This design was run with a modified .lib file in place of the original IHP SG13G2 PDK's. Gate delays, capacitances and power were changed (see the excerpt below), so these are not the results of the original IHP SG13G2. The PDK's .lef, .gds and wire RC files are unchanged.

File: src/rtl/lif_pkg.sv
`default_nettype none
// ============================================================================
// Module   : lif_pkg
// Purpose  : Shared types and arithmetic helpers for the LIF neuron array.
//            Holds the sweep FSM state encoding, a saturating adder and the
//            shift-based threshold adaptation rules. The helpers work on
//            32-bit containers so that one definition serves every W <= 31.
// Revision : 1.0  initial release
// ============================================================================
package lif_pkg;

  typedef enum logic [1:0] {
    ST_IDLE = 2'd0,
    ST_RUN  = 2'd1,
    ST_DONE = 2'd2
  } lif_state_e;

  // min(a + b, 2^w - 1); the sum is formed one bit wider than the operands
  // so that it cannot wrap before the comparison.
  function automatic logic [31:0] sat_add(input logic [31:0] a,
                                          input logic [31:0] b,
                                          input int          w);
    logic [32:0] sum;
    logic [31:0] cap;
    cap = (32'd1 << w) - 32'd1;
    sum = {1'b0, a} + {1'b0, b};
    if (sum > {1'b0, cap}) return cap;
    return sum[31:0];
  endfunction

  // Spike rule: thr + (thr >> shift), clamped at ceil_val.
  function automatic logic [31:0] thr_adapt_up(input logic [31:0] thr,
                                               input int          shift,
                                               input logic [31:0] ceil_val);
    logic [32:0] sum;
    sum = {1'b0, thr} + {1'b0, (thr >> shift)};
    if (sum > {1'b0, ceil_val}) return ceil_val;
    return sum[31:0];
  endfunction

  // No-spike rule: step down by max(thr >> shift, 1) but never below
  // floor_val; a threshold already at or under the floor is held.
  function automatic logic [31:0] thr_adapt_dn(input logic [31:0] thr,
                                               input int          shift,
                                               input logic [31:0] floor_val);
    logic [31:0] dec;
    dec = thr >> shift;
    if (dec == 32'd0) dec = 32'd1;
    if (thr <= floor_val) return thr;
    // Comparing against the headroom avoids an underflowing subtraction.
    if (dec >= (thr - floor_val)) return floor_val;
    return thr - dec;
  endfunction

endpackage
`default_nettype wire

File: src/rtl/lif_core.sv
`default_nettype none
// ============================================================================
// Module   : lif_core
// Purpose  : Purely combinational single-neuron leaky integrate-and-fire
//            update with adaptive threshold and refractory counter.
// Ports    : v, thr, r, cur          - stored state and input current
//            v_next, thr_next, r_next - updated state
//            spike                    - neuron fired this step
// Revision : 1.0  initial release
// ============================================================================
module lif_core
  import lif_pkg::*;
#(
  parameter int W              = 8,
  parameter int LEAK_SHIFT     = 3,
  parameter int THR_MIN        = 8,
  parameter int THR_MAX        = 255,
  parameter int ADAPT_UP_SHIFT = 2,
  parameter int ADAPT_DN_SHIFT = 5,
  parameter int REFRACT        = 2,
  parameter int RW             = 2
) (
  input  logic [W-1:0]  v,
  input  logic [W-1:0]  thr,
  input  logic [RW-1:0] r,
  input  logic [W-1:0]  cur,
  output logic [W-1:0]  v_next,
  output logic [W-1:0]  thr_next,
  output logic [RW-1:0] r_next,
  output logic          spike
);

  logic [W-1:0] w_leaked;
  logic [31:0]  w_integ;

  // v - (v >> k) never exceeds v, so the leak cannot underflow in W bits.
  assign w_leaked = v - (v >> LEAK_SHIFT);
  assign w_integ  = sat_add(32'(w_leaked), 32'(cur), W);

  always_comb begin
    v_next   = '0;
    thr_next = W'(thr_adapt_dn(32'(thr), ADAPT_DN_SHIFT, 32'(THR_MIN)));
    r_next   = r;
    spike    = 1'b0;
    if (r != '0) begin
      // Refractory: membrane clamped to zero, threshold keeps decaying.
      r_next = r - RW'(1);
    end else if (w_integ >= 32'(thr)) begin
      // Fire against the pre-update threshold, then raise it.
      spike    = 1'b1;
      r_next   = RW'(REFRACT);
      thr_next = W'(thr_adapt_up(32'(thr), ADAPT_UP_SHIFT, 32'(THR_MAX)));
    end else begin
      v_next = W'(w_integ);
    end
  end

endmodule
`default_nettype wire

File: src/rtl/lif_array.sv
`default_nettype none
// ============================================================================
// Module   : lif_array
// Purpose  : Time-multiplexed array of N leaky integrate-and-fire neurons
//            sharing one lif_core. A step pulse snapshots the current vector
//            and sweeps neurons 0..N-1, one per cycle, then publishes the
//            spike vector alongside a one-cycle done pulse.
// Ports    : clk, rst_n      - clock, synchronous active-low reset
//            step_i          - start a timestep sweep (accepted in IDLE)
//            current_i       - packed currents, neuron k at [k*W +: W]
//            busy_o          - sweep in progress
//            done_o          - one-cycle pulse, sweep complete
//            spikes_o        - spike vector of the last completed step
//            overrun_o       - one-cycle pulse, step_i seen while not IDLE
//            probe_idx_i     - debug neuron select
//            probe_v_o/thr_o - membrane / threshold of selected neuron
// Revision : 1.0  initial release
// ============================================================================
module lif_array
  import lif_pkg::*;
#(
  parameter int N_NEURONS      = 4,
  parameter int W              = 8,
  parameter int LEAK_SHIFT     = 3,
  parameter int THR_INIT       = 100,
  parameter int THR_MIN        = 8,
  parameter int THR_MAX        = (2 ** W) - 1,
  parameter int ADAPT_UP_SHIFT = 2,
  parameter int ADAPT_DN_SHIFT = 5,
  parameter int REFRACT        = 2,
  localparam int c_idx_w       = (N_NEURONS > 1) ? $clog2(N_NEURONS) : 1
) (
  input  logic                   clk,
  input  logic                   rst_n,
  input  logic                   step_i,
  input  logic [N_NEURONS*W-1:0] current_i,
  output logic                   busy_o,
  output logic                   done_o,
  output logic [N_NEURONS-1:0]   spikes_o,
  output logic                   overrun_o,
  input  logic [c_idx_w-1:0]     probe_idx_i,
  output logic [W-1:0]           probe_v_o,
  output logic [W-1:0]           probe_thr_o
);

  localparam int c_rw = (REFRACT > 0) ? $clog2(REFRACT + 1) : 1;
  localparam logic [c_idx_w-1:0] c_last_idx = c_idx_w'(N_NEURONS - 1);

  lif_state_e r_state;
  lif_state_e w_state_next;

  logic [c_idx_w-1:0]   r_idx;
  logic [W-1:0]         r_v   [N_NEURONS];
  logic [W-1:0]         r_thr [N_NEURONS];
  logic [c_rw-1:0]      r_ref [N_NEURONS];
  logic [W-1:0]         r_cur [N_NEURONS];
  logic [N_NEURONS-1:0] r_pending;
  logic [N_NEURONS-1:0] r_spikes;
  logic                 r_overrun;

  logic [W-1:0]         w_v_next;
  logic [W-1:0]         w_thr_next;
  logic [c_rw-1:0]      w_ref_next;
  logic                 w_spike;
  logic [N_NEURONS-1:0] w_pending_next;
  logic                 w_last;
  logic                 w_probe_ok;

  assign w_last = (r_idx == c_last_idx);

  // --------------------------------------------------------------------------
  // Sweep FSM
  // --------------------------------------------------------------------------
  always_ff @(posedge clk) begin
    if (!rst_n) r_state <= ST_IDLE;
    else        r_state <= w_state_next;
  end

  always_comb begin
    w_state_next = r_state;
    case (r_state)
      ST_IDLE: if (step_i) w_state_next = ST_RUN;
      ST_RUN:  if (w_last) w_state_next = ST_DONE;
      ST_DONE: w_state_next = ST_IDLE;
      default: w_state_next = ST_IDLE;
    endcase
  end

  // --------------------------------------------------------------------------
  // Shared update datapath, fed by the neuron currently addressed by r_idx
  // --------------------------------------------------------------------------
  lif_core #(
    .W              (W),
    .LEAK_SHIFT     (LEAK_SHIFT),
    .THR_MIN        (THR_MIN),
    .THR_MAX        (THR_MAX),
    .ADAPT_UP_SHIFT (ADAPT_UP_SHIFT),
    .ADAPT_DN_SHIFT (ADAPT_DN_SHIFT),
    .REFRACT        (REFRACT),
    .RW             (c_rw)
  ) u_core (
    .v        (r_v[r_idx]),
    .thr      (r_thr[r_idx]),
    .r        (r_ref[r_idx]),
    .cur      (r_cur[r_idx]),
    .v_next   (w_v_next),
    .thr_next (w_thr_next),
    .r_next   (w_ref_next),
    .spike    (w_spike)
  );

  always_comb begin
    w_pending_next        = r_pending;
    w_pending_next[r_idx] = w_spike;
  end

  always_ff @(posedge clk) begin
    if (!rst_n) begin
      for (int k = 0; k < N_NEURONS; k++) begin
        r_v[k]   <= '0;
        r_thr[k] <= W'(THR_INIT);
        r_ref[k] <= '0;
        r_cur[k] <= '0;
      end
      r_idx     <= '0;
      r_pending <= '0;
      r_spikes  <= '0;
      r_overrun <= 1'b0;
    end else begin
      // Steps arriving in RUN or DONE are dropped but flagged.
      r_overrun <= step_i && (r_state != ST_IDLE);
      case (r_state)
        ST_IDLE: begin
          if (step_i) begin
            // Shadow copy: the sweep is immune to current_i changing mid-run.
            for (int k = 0; k < N_NEURONS; k++) begin
              r_cur[k] <= current_i[k*W +: W];
            end
            r_idx     <= '0;
            r_pending <= '0;
          end
        end
        ST_RUN: begin
          r_v[r_idx]   <= w_v_next;
          r_thr[r_idx] <= w_thr_next;
          r_ref[r_idx] <= w_ref_next;
          r_pending    <= w_pending_next;
          if (w_last) begin
            // Publish on the final update so spikes_o is valid with done_o.
            r_spikes <= w_pending_next;
          end else begin
            r_idx <= r_idx + c_idx_w'(1);
          end
        end
        default: ;
      endcase
    end
  end

  assign busy_o    = (r_state == ST_RUN);
  assign done_o    = (r_state == ST_DONE);
  assign spikes_o  = r_spikes;
  assign overrun_o = r_overrun;

  // Out-of-range selects (non power-of-two N) read as zero.
  assign w_probe_ok  = (32'(probe_idx_i) < N_NEURONS);
  assign probe_v_o   = w_probe_ok ? r_v[probe_idx_i]   : '0;
  assign probe_thr_o = w_probe_ok ? r_thr[probe_idx_i] : '0;

endmodule
`default_nettype wire

File: config.mk
export PLATFORM = ihp-sg13g2
export DESIGN_NAME = lif_array
export DESIGN_NICKNAME = d
export VERILOG_FILES = /design/src/rtl/lif_pkg.sv /design/src/rtl/lif_core.sv /design/src/rtl/lif_array.sv
export SDC_FILE = /design/constraint.sdc
export NUM_CORES = 1
export LEC_CHECK = 0
export ABC_AREA = 0
export ABC_CLOCK_PERIOD_IN_PS = 3200
export BUFFER_PORTS_ARGS = -buffer_cell sg13g2_buf_4
export CAP_MARGIN = 20
export CORE_UTILIZATION = 25
export CTS_CLUSTER_SIZE = 4
export DETAILED_ROUTE_END_ITERATION = 12
export GPL_ROUTABILITY_DRIVEN = 1
export HOLD_SLACK_MARGIN = 0.02
export LIB_FILES = /design/modified/sg13g2_stdcell_typ_1p20V_25C.lib
export PLACE_DENSITY = 0.47
export SLEW_MARGIN = 25
export SYNTH_ARGS = -nofsm -noshare
export SYNTH_HDL_FRONTEND = slang
export SYNTH_HIERARCHICAL = 1
export SYNTH_SLANG_ARGS = --single-unit
File: constraint.sdc
create_clock -name clk -period 3.2 [get_ports clk]
set_input_delay 0.32 -clock clk [delete_from_list [all_inputs] [get_ports clk]]
set_output_delay 0.32 -clock clk [all_outputs]
set_load 0.03 [all_outputs]
File: ihp-sg13g2_excerpts/config.mk
# Some lines of ihp-sg13g2/config.mk
# The design's config.mk overrides what is set with ?=.
export DONT_USE_CELLS += \
sg13g2_lgcp_1 \
sg13g2_sighold \
sg13g2_slgcp_1 \
sg13g2_dfrbp_2
export IO_PLACER_V ?= Metal2
export IO_PLACER_H ?= Metal3
export MIN_ROUTING_LAYER    ?= Metal2
export MAX_ROUTING_LAYER    ?= Metal5
File: ihp-sg13g2_excerpts/tech.lef
# Some lines of ihp-sg13g2/lef/sg13g2_tech.lef
LAYER Metal2
  TYPE ROUTING ;
  DIRECTION VERTICAL ;
  PITCH 0.48 ;
  WIDTH 0.20 ;
END Metal2
LAYER Metal3
  TYPE ROUTING ;
  DIRECTION HORIZONTAL ;
  PITCH 0.42 ;
  WIDTH 0.20 ;
END Metal3
LAYER Metal4
  TYPE ROUTING ;
  DIRECTION VERTICAL ;
  PITCH 0.48 ;
  WIDTH 0.20 ;
END Metal4
LAYER Metal5
  TYPE ROUTING ;
  DIRECTION HORIZONTAL ;
  PITCH 0.42 ;
  WIDTH 0.20 ;
END Metal5
# Some lines of ihp-sg13g2/lef/sg13g2_stdcell.lef
SITE CoreSite
  CLASS CORE ;
  SIZE 0.48 BY 3.78 ;
END CoreSite
File: ihp-sg13g2_excerpts/setRC.tcl
# Some lines of ihp-sg13g2/setRC.tcl
# Resistance in kohm and capacitance in pF, per um of wire. Final timing uses extracted values instead.
set_layer_rc -layer Metal2 -resistance 2.53519E-03 -capacitance 1.69121E-04
set_layer_rc -layer Metal3 -resistance 1.54329E-03 -capacitance 1.82832E-04
set_layer_rc -layer Metal4 -resistance 6.31424E-04 -capacitance 1.66454E-04
set_layer_rc -layer Metal5 -resistance 6.84051E-04 -capacitance 8.57431E-05
set_wire_rc -signal -resistance 2.07259E-03 -capacitance 1.73072E-04
set_wire_rc -clock -resistance 2.48603E-03 -capacitance 1.44812E-04
File: ihp-sg13g2_excerpts/modified/cells.lib
/* modified .lib (not the original values) */
/* Excerpt of the modified library that the flow read. It holds, for a selection of cell families,
   the type with the most total area after synthesis. Some cells of the worst setup path after
   synthesis are included. Delay tables are given for some arcs of that path, cut to the rows and
   columns near its slews and loads. Of an arc's conditions, only those that set its delay on the
   path are kept. Further tables are examples, with their first few index points only. Other cells,
   attributes and tables are omitted. */
/* /design/modified/sg13g2_stdcell_typ_1p20V_25C.lib (modified) */
library (sg13g2_stdcell_typ_1p20V_25C) {
  delay_model : table_lookup;
  capacitive_load_unit (1,pf);
  leakage_power_unit : "1pW";
  time_unit : "1ns";
  voltage_unit : "1V";
  nom_voltage : 1.2;
  power_lut_template (POWER_7x7ds1) {
    variable_1 : input_transition_time;
    variable_2 : total_output_net_capacitance;
  }
  lu_table_template (TIMING_DELAY_7x7ds1) {
    variable_1 : input_net_transition;
    variable_2 : total_output_net_capacitance;
  }
  power_lut_template (passive_POWER_7x1ds1) {
    variable_1 : input_transition_time;
  }
  cell (sg13g2_a221oi_1) {
    area : 14.5152;
    pin (Y) {
      direction : "output";
      function : "!((A1*A2)+(B1*B2)+C1)";
      max_capacitance : 0.3;
      timing () {
        related_pin : "A1";
        timing_sense : negative_unate;
        timing_type : combinational;
        when : "(A2 * !B1 * !B2 * !C1)";
        cell_fall (TIMING_DELAY_7x7ds1) {
          index_1 ("0.0186, 0.0966, 0.174");
          index_2 ("0.001, 0.0234");
          values ( \
            "0.0405358, 0.119607", \
            "0.0690703, 0.152883", \
            "0.088258, 0.183297" \
          );
        }
      }
    }
    pin (A1) {
      direction : "input";
      capacitance : 0.00308521;
      rise_capacitance : 0.0030589;
      fall_capacitance : 0.00311152;
    }
    pin (A2) {
      direction : "input";
      capacitance : 0.00312257;
      rise_capacitance : 0.00317279;
      fall_capacitance : 0.00307236;
    }
    pin (B1) {
      direction : "input";
      capacitance : 0.00304151;
      rise_capacitance : 0.00303286;
      fall_capacitance : 0.00305016;
    }
    pin (B2) {
      direction : "input";
      capacitance : 0.00314141;
      rise_capacitance : 0.00320866;
      fall_capacitance : 0.00307418;
    }
    pin (C1) {
      direction : "input";
      capacitance : 0.00297014;
      rise_capacitance : 0.0030507;
      fall_capacitance : 0.00288957;
    }
  }
  cell (sg13g2_a22oi_1) {
    area : 10.8486;
    cell_leakage_power : 137.476;
    pin (Y) {
      direction : "output";
      function : "!((A1*A2)+(B1*B2))";
      max_capacitance : 0.3;
    }
    pin (A1) {
      direction : "input";
      capacitance : 0.00322775;
      rise_capacitance : 0.00320379;
      fall_capacitance : 0.00325172;
    }
    pin (A2) {
      direction : "input";
      capacitance : 0.00321952;
      rise_capacitance : 0.00327294;
      fall_capacitance : 0.0031661;
    }
    pin (B1) {
      direction : "input";
      capacitance : 0.00315938;
      rise_capacitance : 0.00330205;
      fall_capacitance : 0.00301673;
    }
    pin (B2) {
      direction : "input";
      capacitance : 0.00313601;
      rise_capacitance : 0.00320194;
      fall_capacitance : 0.00307008;
    }
  }
  cell (sg13g2_and2_1) {
    area : 9.072;
    cell_leakage_power : 107.336;
    pin (X) {
      direction : "output";
      function : "(A*B)";
      max_capacitance : 0.3;
    }
    pin (A) {
      direction : "input";
      capacitance : 0.0022883;
      rise_capacitance : 0.00228993;
      fall_capacitance : 0.00228667;
    }
    pin (B) {
      direction : "input";
      capacitance : 0.00228251;
      rise_capacitance : 0.00233055;
      fall_capacitance : 0.00223447;
    }
  }
  cell (sg13g2_and3_1) {
    area : 12.7008;
    pin (X) {
      direction : "output";
      function : "(A*B*C)";
      max_capacitance : 0.3;
      timing () {
        related_pin : "A";
        timing_sense : positive_unate;
        timing_type : combinational;
        cell_rise (TIMING_DELAY_7x7ds1) {
          index_1 ("0.0966, 0.174");
          index_2 ("0.001, 0.0234");
          values ( \
            "0.118049, 0.191883", \
            "0.140504, 0.215827" \
          );
        }
      }
    }
    pin (A) {
      direction : "input";
      capacitance : 0.00228215;
      rise_capacitance : 0.00227574;
      fall_capacitance : 0.00228855;
    }
    pin (B) {
      direction : "input";
      capacitance : 0.00226297;
      rise_capacitance : 0.00230088;
      fall_capacitance : 0.00222506;
    }
    pin (C) {
      direction : "input";
      capacitance : 0.00227023;
      rise_capacitance : 0.00231895;
      fall_capacitance : 0.00222151;
    }
  }
  cell (sg13g2_buf_1) {
    area : 7.2576;
    cell_leakage_power : 78.3251;
    pin (X) {
      direction : "output";
      function : "A";
      max_capacitance : 0.3;
    }
    pin (A) {
      direction : "input";
      capacitance : 0.00205968;
      rise_capacitance : 0.00208638;
      fall_capacitance : 0.00203299;
    }
  }
  cell (sg13g2_buf_8) {
    area : 23.5872;
    pin (X) {
      direction : "output";
      function : "A";
      max_capacitance : 2.4;
      timing () {
        related_pin : "A";
        timing_sense : positive_unate;
        timing_type : combinational;
        cell_rise (TIMING_DELAY_7x7ds1) {
          index_1 ("0.0186, 0.0966");
          index_2 ("0.001, 0.1872, 0.312");
          values ( \
            "0.0374332, 0.0862364, 0.115627", \
            "0.0627646, 0.112356, 0.141647" \
          );
        }
      }
    }
    pin (A) {
      direction : "input";
      capacitance : 0.00779486;
      rise_capacitance : 0.00792505;
      fall_capacitance : 0.00766468;
    }
  }
  cell (sg13g2_dfrbpq_1) {
    area : 48.9888;
    cell_leakage_power : 770.879;
    pin (Q) {
      direction : "output";
      function : "IQ";
      max_capacitance : 0.3;
      timing () {
        related_pin : "CLK";
        timing_sense : non_unate;
        timing_type : rising_edge;
        cell_rise (TIMING_DELAY_7x7ds1) {
          index_1 ("0.0186, 0.0966");
          index_2 ("0.001, 0.0234");
          values ( \
            "0.15006, 0.212694", \
            "0.186128, 0.249314" \
          );
        }
      }
    }
    pin (CLK) {
      direction : "input";
      capacitance : 0.00199417;
      rise_capacitance : 0.00213793;
      fall_capacitance : 0.00182645;
      internal_power () {
        rise_power (passive_POWER_7x1ds1) {
          index_1 ("0.0186, 0.0966, 0.174");
          values ( \
            "0.0154655, 0.0149247, 0.0149617" \
          );
        }
      }
    }
    pin (D) {
      direction : "input";
      capacitance : 0.00102213;
      rise_capacitance : 0.00101486;
      fall_capacitance : 0.0010294;
    }
    pin (RESET_B) {
      direction : "input";
      capacitance : 0.0036624;
      rise_capacitance : 0.00366954;
      fall_capacitance : 0.00365643;
    }
    ff (IQ,IQN) {
      clear : "RESET_B'";
      clocked_on : "CLK";
      next_state : "D";
    }
  }
  cell (sg13g2_inv_1) {
    area : 5.4432;
    cell_leakage_power : 93.2447;
    pin (Y) {
      direction : "output";
      function : "!(A)";
      max_capacitance : 0.3;
      timing () {
        related_pin : "A";
        timing_sense : negative_unate;
        timing_type : combinational;
        cell_rise (TIMING_DELAY_7x7ds1) {
          index_1 ("0.0186, 0.0966, 0.174");
          index_2 ("0.001, 0.0234");
          values ( \
            "0.0111049, 0.0458443", \
            "0.02151, 0.0687847", \
            "0.026708, 0.0869562" \
          );
        }
      }
    }
    pin (A) {
      direction : "input";
      capacitance : 0.00220794;
      rise_capacitance : 0.00224778;
      fall_capacitance : 0.0021681;
    }
  }
  cell (sg13g2_mux2_1) {
    area : 18.144;
    pin (X) {
      direction : "output";
      function : "(!S*A0)+(S*A1)";
      max_capacitance : 0.3;
      timing () {
        related_pin : "S";
        timing_sense : negative_unate;
        timing_type : combinational;
        when : "(A0 * !A1)";
        cell_fall (TIMING_DELAY_7x7ds1) {
          index_1 ("0.0186, 0.0966, 0.174");
          index_2 ("0.001, 0.0234, 0.039");
          values ( \
            "0.131677, 0.19445, 0.22877", \
            "0.163392, 0.226097, 0.260534", \
            "0.183603, 0.246195, 0.280773" \
          );
        }
      }
    }
    pin (A0) {
      direction : "input";
      capacitance : 0.00191858;
      rise_capacitance : 0.00194788;
      fall_capacitance : 0.00188928;
    }
    pin (A1) {
      direction : "input";
      capacitance : 0.00199038;
      rise_capacitance : 0.00201956;
      fall_capacitance : 0.0019612;
    }
    pin (S) {
      direction : "input";
      capacitance : 0.00348471;
      rise_capacitance : 0.00351665;
      fall_capacitance : 0.00345278;
    }
  }
  cell (sg13g2_mux4_1) {
    area : 38.1024;
    cell_leakage_power : 637.016;
    pin (X) {
      direction : "output";
      function : "(A0*(!S0*!S1))+(A1*(S0*!S1))+(A2*(!S0*S1))+(A3*(S0*S1))";
      max_capacitance : 0.3;
      internal_power () {
        related_pin : "S1";
        rise_power (POWER_7x7ds1) {
          index_1 ("0.0186, 0.0966");
          index_2 ("0.001, 0.0234, 0.039");
          values ( \
            "0.00594918, 0.00618854, 0.0062251", \
            "0.0061839, 0.00647382, 0.00649286" \
          );
        }
      }
    }
    pin (A0) {
      direction : "input";
      capacitance : 0.00191986;
      rise_capacitance : 0.00194986;
      fall_capacitance : 0.00188985;
    }
    pin (A1) {
      direction : "input";
      capacitance : 0.00190422;
      rise_capacitance : 0.00193238;
      fall_capacitance : 0.00187607;
    }
    pin (A2) {
      direction : "input";
      capacitance : 0.00191892;
      rise_capacitance : 0.00194773;
      fall_capacitance : 0.00189012;
    }
    pin (A3) {
      direction : "input";
      capacitance : 0.00196154;
      rise_capacitance : 0.00198954;
      fall_capacitance : 0.00193353;
    }
    pin (S0) {
      direction : "input";
      capacitance : 0.00569166;
      rise_capacitance : 0.00678316;
      fall_capacitance : 0.00460016;
    }
    pin (S1) {
      direction : "input";
      capacitance : 0.00346245;
      rise_capacitance : 0.00350058;
      fall_capacitance : 0.00342433;
    }
  }
  cell (sg13g2_nand2_1) {
    area : 7.2576;
    cell_leakage_power : 70.6837;
    pin (Y) {
      direction : "output";
      function : "!(A*B)";
      max_capacitance : 0.3;
      timing () {
        related_pin : "A";
        timing_sense : negative_unate;
        timing_type : combinational;
        cell_rise (TIMING_DELAY_7x7ds1) {
          index_1 ("0.0186, 0.0966, 0.174");
          index_2 ("0.001, 0.0234");
          values ( \
            "0.0188559, 0.072094", \
            "0.0362756, 0.107496", \
            "0.0449688, 0.135546" \
          );
        }
      }
    }
    pin (A) {
      direction : "input";
      capacitance : 0.00213559;
      rise_capacitance : 0.00216645;
      fall_capacitance : 0.00210472;
    }
    pin (B) {
      direction : "input";
      capacitance : 0.00220381;
      rise_capacitance : 0.00229106;
      fall_capacitance : 0.00211655;
    }
  }
  cell (sg13g2_nor2_1) {
    area : 7.2576;
    cell_leakage_power : 72.9727;
    pin (Y) {
      direction : "output";
      function : "!(A+B)";
      max_capacitance : 0.3;
    }
    pin (A) {
      direction : "input";
      capacitance : 0.00255417;
      rise_capacitance : 0.00253023;
      fall_capacitance : 0.00257811;
    }
    pin (B) {
      direction : "input";
      capacitance : 0.00245201;
      rise_capacitance : 0.00251393;
      fall_capacitance : 0.00239009;
    }
  }
  cell (sg13g2_nor3_2) {
    area : 16.3296;
    pin (Y) {
      direction : "output";
      function : "!(A+B+C)";
      max_capacitance : 0.6;
      timing () {
        related_pin : "B";
        timing_sense : negative_unate;
        timing_type : combinational;
        cell_rise (TIMING_DELAY_7x7ds1) {
          index_1 ("0.0186, 0.0966, 0.174");
          index_2 ("0.001, 0.0468");
          values ( \
            "0.0401125, 0.167025", \
            "0.055331, 0.185063", \
            "0.0643591, 0.201298" \
          );
        }
      }
    }
    pin (A) {
      direction : "input";
      capacitance : 0.00483814;
      rise_capacitance : 0.00478288;
      fall_capacitance : 0.00489339;
    }
    pin (B) {
      direction : "input";
      capacitance : 0.00483151;
      rise_capacitance : 0.00483013;
      fall_capacitance : 0.00483289;
    }
    pin (C) {
      direction : "input";
      capacitance : 0.00468035;
      rise_capacitance : 0.00482425;
      fall_capacitance : 0.00453645;
    }
  }
  cell (sg13g2_o21ai_1) {
    area : 9.072;
    cell_leakage_power : 178.562;
    pin (Y) {
      direction : "output";
      function : "!((A1+A2)*B1)";
      max_capacitance : 0.3;
      timing () {
        related_pin : "A2";
        timing_sense : negative_unate;
        timing_type : combinational;
        cell_rise (TIMING_DELAY_7x7ds1) {
          index_1 ("0.0186, 0.0966, 0.174");
          index_2 ("0.001, 0.0234, 0.039");
          values ( \
            "0.0497112, 0.183909, 0.275176", \
            "0.0747128, 0.214193, 0.305759", \
            "0.0922607, 0.243776, 0.335713" \
          );
        }
      }
      internal_power () {
        related_pin : "B1";
        rise_power (POWER_7x7ds1) {
          index_1 ("0.0186, 0.0966");
          index_2 ("0.001, 0.0234");
          values ( \
            "0.00167436, 0.0021821", \
            "0.00152273, 0.00194875" \
          );
        }
      }
    }
    pin (A1) {
      direction : "input";
      capacitance : 0.00232637;
      rise_capacitance : 0.00239028;
      fall_capacitance : 0.00226245;
    }
    pin (A2) {
      direction : "input";
      capacitance : 0.00230501;
      rise_capacitance : 0.002434;
      fall_capacitance : 0.00217603;
    }
    pin (B1) {
      direction : "input";
      capacitance : 0.00221464;
      rise_capacitance : 0.00227674;
      fall_capacitance : 0.00215255;
    }
  }
  cell (sg13g2_or2_1) {
    area : 9.072;
    cell_leakage_power : 118.342;
    pin (X) {
      direction : "output";
      function : "(A+B)";
      max_capacitance : 0.3;
      timing () {
        related_pin : "A";
        timing_sense : positive_unate;
        timing_type : combinational;
        cell_rise (TIMING_DELAY_7x7ds1) {
          index_1 ("0.0186, 0.0966, 0.174");
          index_2 ("0.001, 0.0234");
          values ( \
            "0.035511, 0.0770748", \
            "0.0589242, 0.100818", \
            "0.0740231, 0.116464" \
          );
        }
      }
    }
    pin (A) {
      direction : "input";
      capacitance : 0.00204906;
      rise_capacitance : 0.00204122;
      fall_capacitance : 0.0020569;
    }
    pin (B) {
      direction : "input";
      capacitance : 0.00190661;
      rise_capacitance : 0.00194964;
      fall_capacitance : 0.00186357;
    }
  }
  cell (sg13g2_tiehi) {
    area : 7.2576;
    cell_leakage_power : 45.8722;
    pin (L_HI) {
      direction : "output";
      function : "1";
    }
  }
  cell (sg13g2_xnor2_1) {
    area : 14.5152;
    cell_leakage_power : 223.982;
    pin (Y) {
      direction : "output";
      function : "!(A^B)";
      max_capacitance : 0.3;
    }
    pin (A) {
      direction : "input";
      capacitance : 0.00550935;
      rise_capacitance : 0.00554188;
      fall_capacitance : 0.00547683;
    }
    pin (B) {
      direction : "input";
      capacitance : 0.00498654;
      rise_capacitance : 0.00500742;
      fall_capacitance : 0.00496567;
    }
  }
  cell (sg13g2_xor2_1) {
    area : 14.5152;
    pin (X) {
      direction : "output";
      function : "(A^B)";
      max_capacitance : 0.3;
      timing () {
        related_pin : "A";
        timing_sense : positive_unate;
        timing_type : combinational;
        when : "!B";
        cell_rise (TIMING_DELAY_7x7ds1) {
          index_1 ("0.174, 0.3294");
          index_2 ("0.001, 0.0234");
          values ( \
            "0.0908562, 0.180953", \
            "0.115827, 0.205429" \
          );
        }
      }
    }
    pin (A) {
      direction : "input";
      capacitance : 0.00563036;
      rise_capacitance : 0.00569738;
      fall_capacitance : 0.00556334;
    }
    pin (B) {
      direction : "input";
      capacitance : 0.0050329;
      rise_capacitance : 0.00511243;
      fall_capacitance : 0.00495336;
    }
  }
}
Results with the modified .lib:
==> Cells and area after synthesis, for the excerpt's cell types <==
{ "synth_cells_by_type": {"columns": ["cell_type", "count", "total_area_um2"], "rows": [
  ["dfrbpq_1", 118, 5780.7],
  ["mux4_1", 42, 1600.3],
  ["o21ai_1", 110, 997.9],
  ["nand2_1", 113, 820.1],
  ["a22oi_1", 45, 488.2],
  ["inv_1", 78, 424.6],
  ["xnor2_1", 23, 333.8],
  ["buf_1", 43, 312.1],
  ["buf_8", 13, 306.6],
  ["nor2_1", 39, 283.0],
  ["mux2_1", 10, 181.4],
  ["a221oi_1", 11, 159.7],
  ["and2_1", 14, 127.0],
  ["or2_1", 12, 108.9],
  ["xor2_1", 7, 101.6],
  ["and3_1", 4, 50.8],
  ["nor3_2", 1, 16.3],
  ["tiehi", 1, 7.3],
  ["types not in the excerpt (21)", 204, 2166.4],
  ["all cells", 888, 14266.7]
]} }

==> Slew, load and delay along the worst setup path after synthesis <==
OpenSTA, ideal clock, no wires.
{ "synth_path_start": {"path_type": "register to register", "launch_clk_at_ns": 0.0000} }
{ "synth_path_arcs": {"columns": ["cell_type", "arc", "edges", "input_transition_ns", "load_pF", "arc_delay_ns", "out_arrival_ns"], "rows": [
  ["dfrbpq_1", "CLK->Q", "rise->rise", 0.0000, 0.0035, 0.1485, 0.1485],
  ["buf_4", "A->X", "rise->rise", 0.0257, 0.0477, 0.0756, 0.2241],
  ["buf_4", "A->X", "rise->rise", 0.0426, 0.0678, 0.0928, 0.3169],
  ["mux4_1", "S0->X", "rise->fall", 0.0556, 0.0077, 0.2258, 0.5427],
  ["buf_8", "A->X", "fall->fall", 0.0501, 0.0155, 0.0558, 0.5984],
  ["and2_2", "B->X", "fall->fall", 0.0151, 0.0091, 0.0816, 0.6801],
  ["a221oi_1", "A2->Y", "fall->rise", 0.0294, 0.0137, 0.1863, 0.8664],
  ["xor2_1", "A->X", "rise->rise", 0.1876, 0.0198, 0.1687, 1.0352],
  ["o21ai_1", "A1->Y", "rise->fall", 0.1353, 0.0086, 0.1011, 1.1363],
  ["a21oi_1", "A1->Y", "fall->rise", 0.0687, 0.0031, 0.0600, 1.1963],
  ["a221oi_1", "A1->Y", "rise->fall", 0.0445, 0.0032, 0.0580, 1.2543],
  ["buf_4", "A->X", "fall->fall", 0.0554, 0.0168, 0.0610, 1.3153],
  ["o21ai_1", "A2->Y", "fall->rise", 0.0195, 0.0109, 0.1093, 1.4246],
  ["and3_1", "A->X", "rise->rise", 0.1214, 0.0024, 0.1299, 1.5545],
  ["o21ai_1", "A1->Y", "rise->fall", 0.0314, 0.0099, 0.0758, 1.6303],
  ["o21ai_1", "A1->Y", "fall->rise", 0.0661, 0.0150, 0.1562, 1.7865],
  ["a21oi_2", "A1->Y", "rise->fall", 0.1557, 0.0097, 0.0796, 1.8661],
  ["nor3_2", "B->Y", "fall->rise", 0.0552, 0.0079, 0.0666, 1.9327],
  ["buf_8", "A->X", "rise->rise", 0.0561, 0.0297, 0.0572, 1.9899],
  ["mux2_1", "S->X", "rise->fall", 0.0200, 0.0048, 0.1427, 2.1326],
  ["inv_1", "A->Y", "fall->rise", 0.0385, 0.0094, 0.0280, 2.1606],
  ["a22oi_1", "A1->Y", "rise->fall", 0.0266, 0.0010, 0.0378, 2.1985]
]} }
{ "synth_capture": {"arrival_ns": 2.1985, "required_time_ns": 3.0844, "path_slack_ns": 0.8859} }

Results with the modified .lib:
==> reports/metrics.cfg <==
[synth]
syn_inst = 888
yosysMostFrequentCell = dfrbpq_1
yosysTopAreaCellShare_pct = 40.52
ys_warn_count = 4
synth_top_area_cell = dfrbpq_1
ys_top_cells_by_area = dfrbpq_1 41%, mux4_1 11%, o21ai_1 7.0%, nand2_1 5.7%, a22oi_1 3.4%
synth_common_cells = 118 x dfrbpq_1, 113 x nand2_1, 110 x o21ai_1
synthFlopType = dfrbpq_1
yosysUniqueCellTypes = 39
synth-seq-cells = 118
synth_area_mm2 = 0.01427
synth.avg_cell_area_um2 = 16.07
seq_area_frac_synth_pct = 40.52

[power]
peakVddDrop_mv = 6.994
power_mw = 6.023
power.density_mw_per_mm2 = 352.8
power.leakage_nw = 2046

[placement]
hpwl_um = 24430
port_buffers = 59
dp_slack_ns = 0.2463
place_inst = 1051
placed_area_mm2 = 0.01547
gp_congestion = 0.4630

[clock_tree]
clkTransAtPathRegs_ns = 0.02
cts_setup_buffers = 0
clk_path_buf_depth = 3
cts_tree = built
clkLatencyLatePin_ns = 0.23
ctsRootBufferMaster = buf_8
cts_max_level = 5
clock-sinks = 118
ctsResizeCount = 0
cts_made_buffers = 49
hold_buffers = 0

[timing]
final.setup.worst_slack_ns = 0.3348
final-hold-violation-count = 0
drv_fanout = 1
finalHoldWorstSlack_ns = 0.2132
rsz0062_at_grt = false
setup_viol = 0
period_share_pct = 89.54
skew_ns = 0.01399
worst_pin_slew_ns = 0.3768
fin_tns_setup_ns = 0
min_period_ns = 2.865
max_freq_mhz = 349.0
slew_headroom_pct = 84.97
drv_slew = 0

[routing]
wl_um = 31490
vias = 6722
drtAntennaViolNets = 0
drtIter0Drc = 257
vias_per_cell = 6.040
first_pass_iters = 4
drc = 0
wl_per_cell_um = 28.29

[status]
outcome = complete, but fails checks
violations = max-fanout violations

[global_routing]
globalRouteTotalUtil_pct = 5.520
antenna_found_initial = 0
grt_pass1_vias = 6895
grt_max_degree = 17
grt_overflow_total = 0
grt_pass1_wl_um = 48300

[floorplan]
core-area_mm2 = 0.05591
row_count = 62
taps = 0
fp.dieW_um = 273.9
dieArea_mm2 = 0.07502
io-pin-count = 60
start_util_pct = 25.52
fp.dieH_um = 273.9

[cells_and_area]
final-seq-area_mm2 = 0.005781
drive_gt1_share_pct = 11.05
instances_no_fill = 1113
final_util_pct = 30.53
fillers = 3768
diodes = 0
multi_input_area_mm2 = 0.007033
stdcell_area_mm2 = 0.01707
area_delta_synth_final_pct = 19.63
nNetsFinal = 1142

[critical_path]
start_kind = register
cp-end-kind = register
worstPathMaxFanout = 8
crit_type = register to register
cp.required_ns = 3.30
cp.arrival_ns = 2.96

[run]
max-cap-violations = 0

[min_path]
hold_path_class = primary input to register

[report_power, final]
group	internal (mW)	total, mW	switching [mW]
Sequential	2.89	2.91	0.0245
Clock	1.82	2.38	0.549
Combinational	0.329	0.733	0.404
[cell families (layout without fill, tap and decap cells)]
| group | count (synthesis) | in the layout | synth area share, % |
|---|---|---|---|
| buffers and inverters | 162 | 270 | 10.15 |
| and+or+nand+nor | 295 | 295 | 17.69 |
| other | 1 | 118 | 0.05087 |
| muxes | 52 | 52 | 12.49 |
| xor gates and xnor gates | 30 | 30 | 3.052 |
| AOI/OAI and AO/OA | 230 | 230 | 16.05 |
| DFF | 118 | 118 | 40.52 |
[critical path, cell delays in order (launching register included)]
cell,delay (ns)
dfrbpq_1,0.29
buf_2,0.17
mux4_1,0.37
o21ai_1,0.10
o21ai_1,0.06
a221oi_1,0.27
a21oi_2,0.13
o21ai_1,0.09
a221oi_1,0.06
buf_2,0.07
o21ai_1,0.13
and3_1,0.14
o21ai_1,0.10
o21ai_1,0.19
a21oi_2,0.09
nor3_2,0.07
buf_1,0.13
mux2_1,0.19
inv_1,0.04
a21oi_1,0.04
[sequential cells by signal, indices dropped and copies added (netlist names), named ones only]
signal / cells
r_idx: 2
overrun_o: 1
spikes_o: 4
r_pending: 3
r_thr: 32
r_v: 32
r_ref: 8
r_state: 2
r_cur: 32
[cells in the final DEF (no fill, tap or decap), types with 3 or more instances in the layout]
master / n
a21o_1: 10
a21oi_1: 49
a21oi_2: 5
a221oi_1: 11
a22oi_1: 45
and2_1: 14
and3_1: 4
and4_1: 4
buf_1: 79
buf_16: 16
buf_2: 3
buf_4: 59
buf_8: 33
dfrbpq_1: 118
inv_1: 78
mux2_1: 10
mux4_1: 42
nand2_1: 113
nand2b_1: 15
nand3_1: 24
nand4_1: 5
nor2_1: 39
nor2b_1: 17
nor3_1: 25
nor4_1: 10
o21ai_1: 110
or2_1: 12
or3_1: 4
tiehi: 118
xnor2_1: 23
xor2_1: 7
[layout make-up]
class                           instances  share of cell area [%]
Multi-Input combinational cell        607                   41.20
Clock buffer                           59                   9.237
Sequential cell                       118                   33.86
Tie cell                              118                   5.017
Inverter                               80                   2.572
Timing Repair Buffer                  131                   8.110
[per-layer routing]
metal | wire length, um | GRT usage (%) | vias up
Metal5 | 10 | 0 | -
Metal4 | 246 | 0.005670 | 2
Metal3 | 14430 | 9.231 | 66
Metal2 | 16810 | 13.22 | 3109
Metal1 | - | - | 3545
[path summary, 6_finish.rpt]
kind,from,end,slack [ns],depth (start not counted)
worst min register to register,r_thr[3][2],r_thr[3][2],0.25,2
worst max register to register,register,r_thr[2][5],0.33,19
worst max-delay path,register,r_thr[2][5],0.33,19
worst min-delay path,current_i[28],r_cur[3][4],0.21,3
Power figures use the tool's default switching activity.
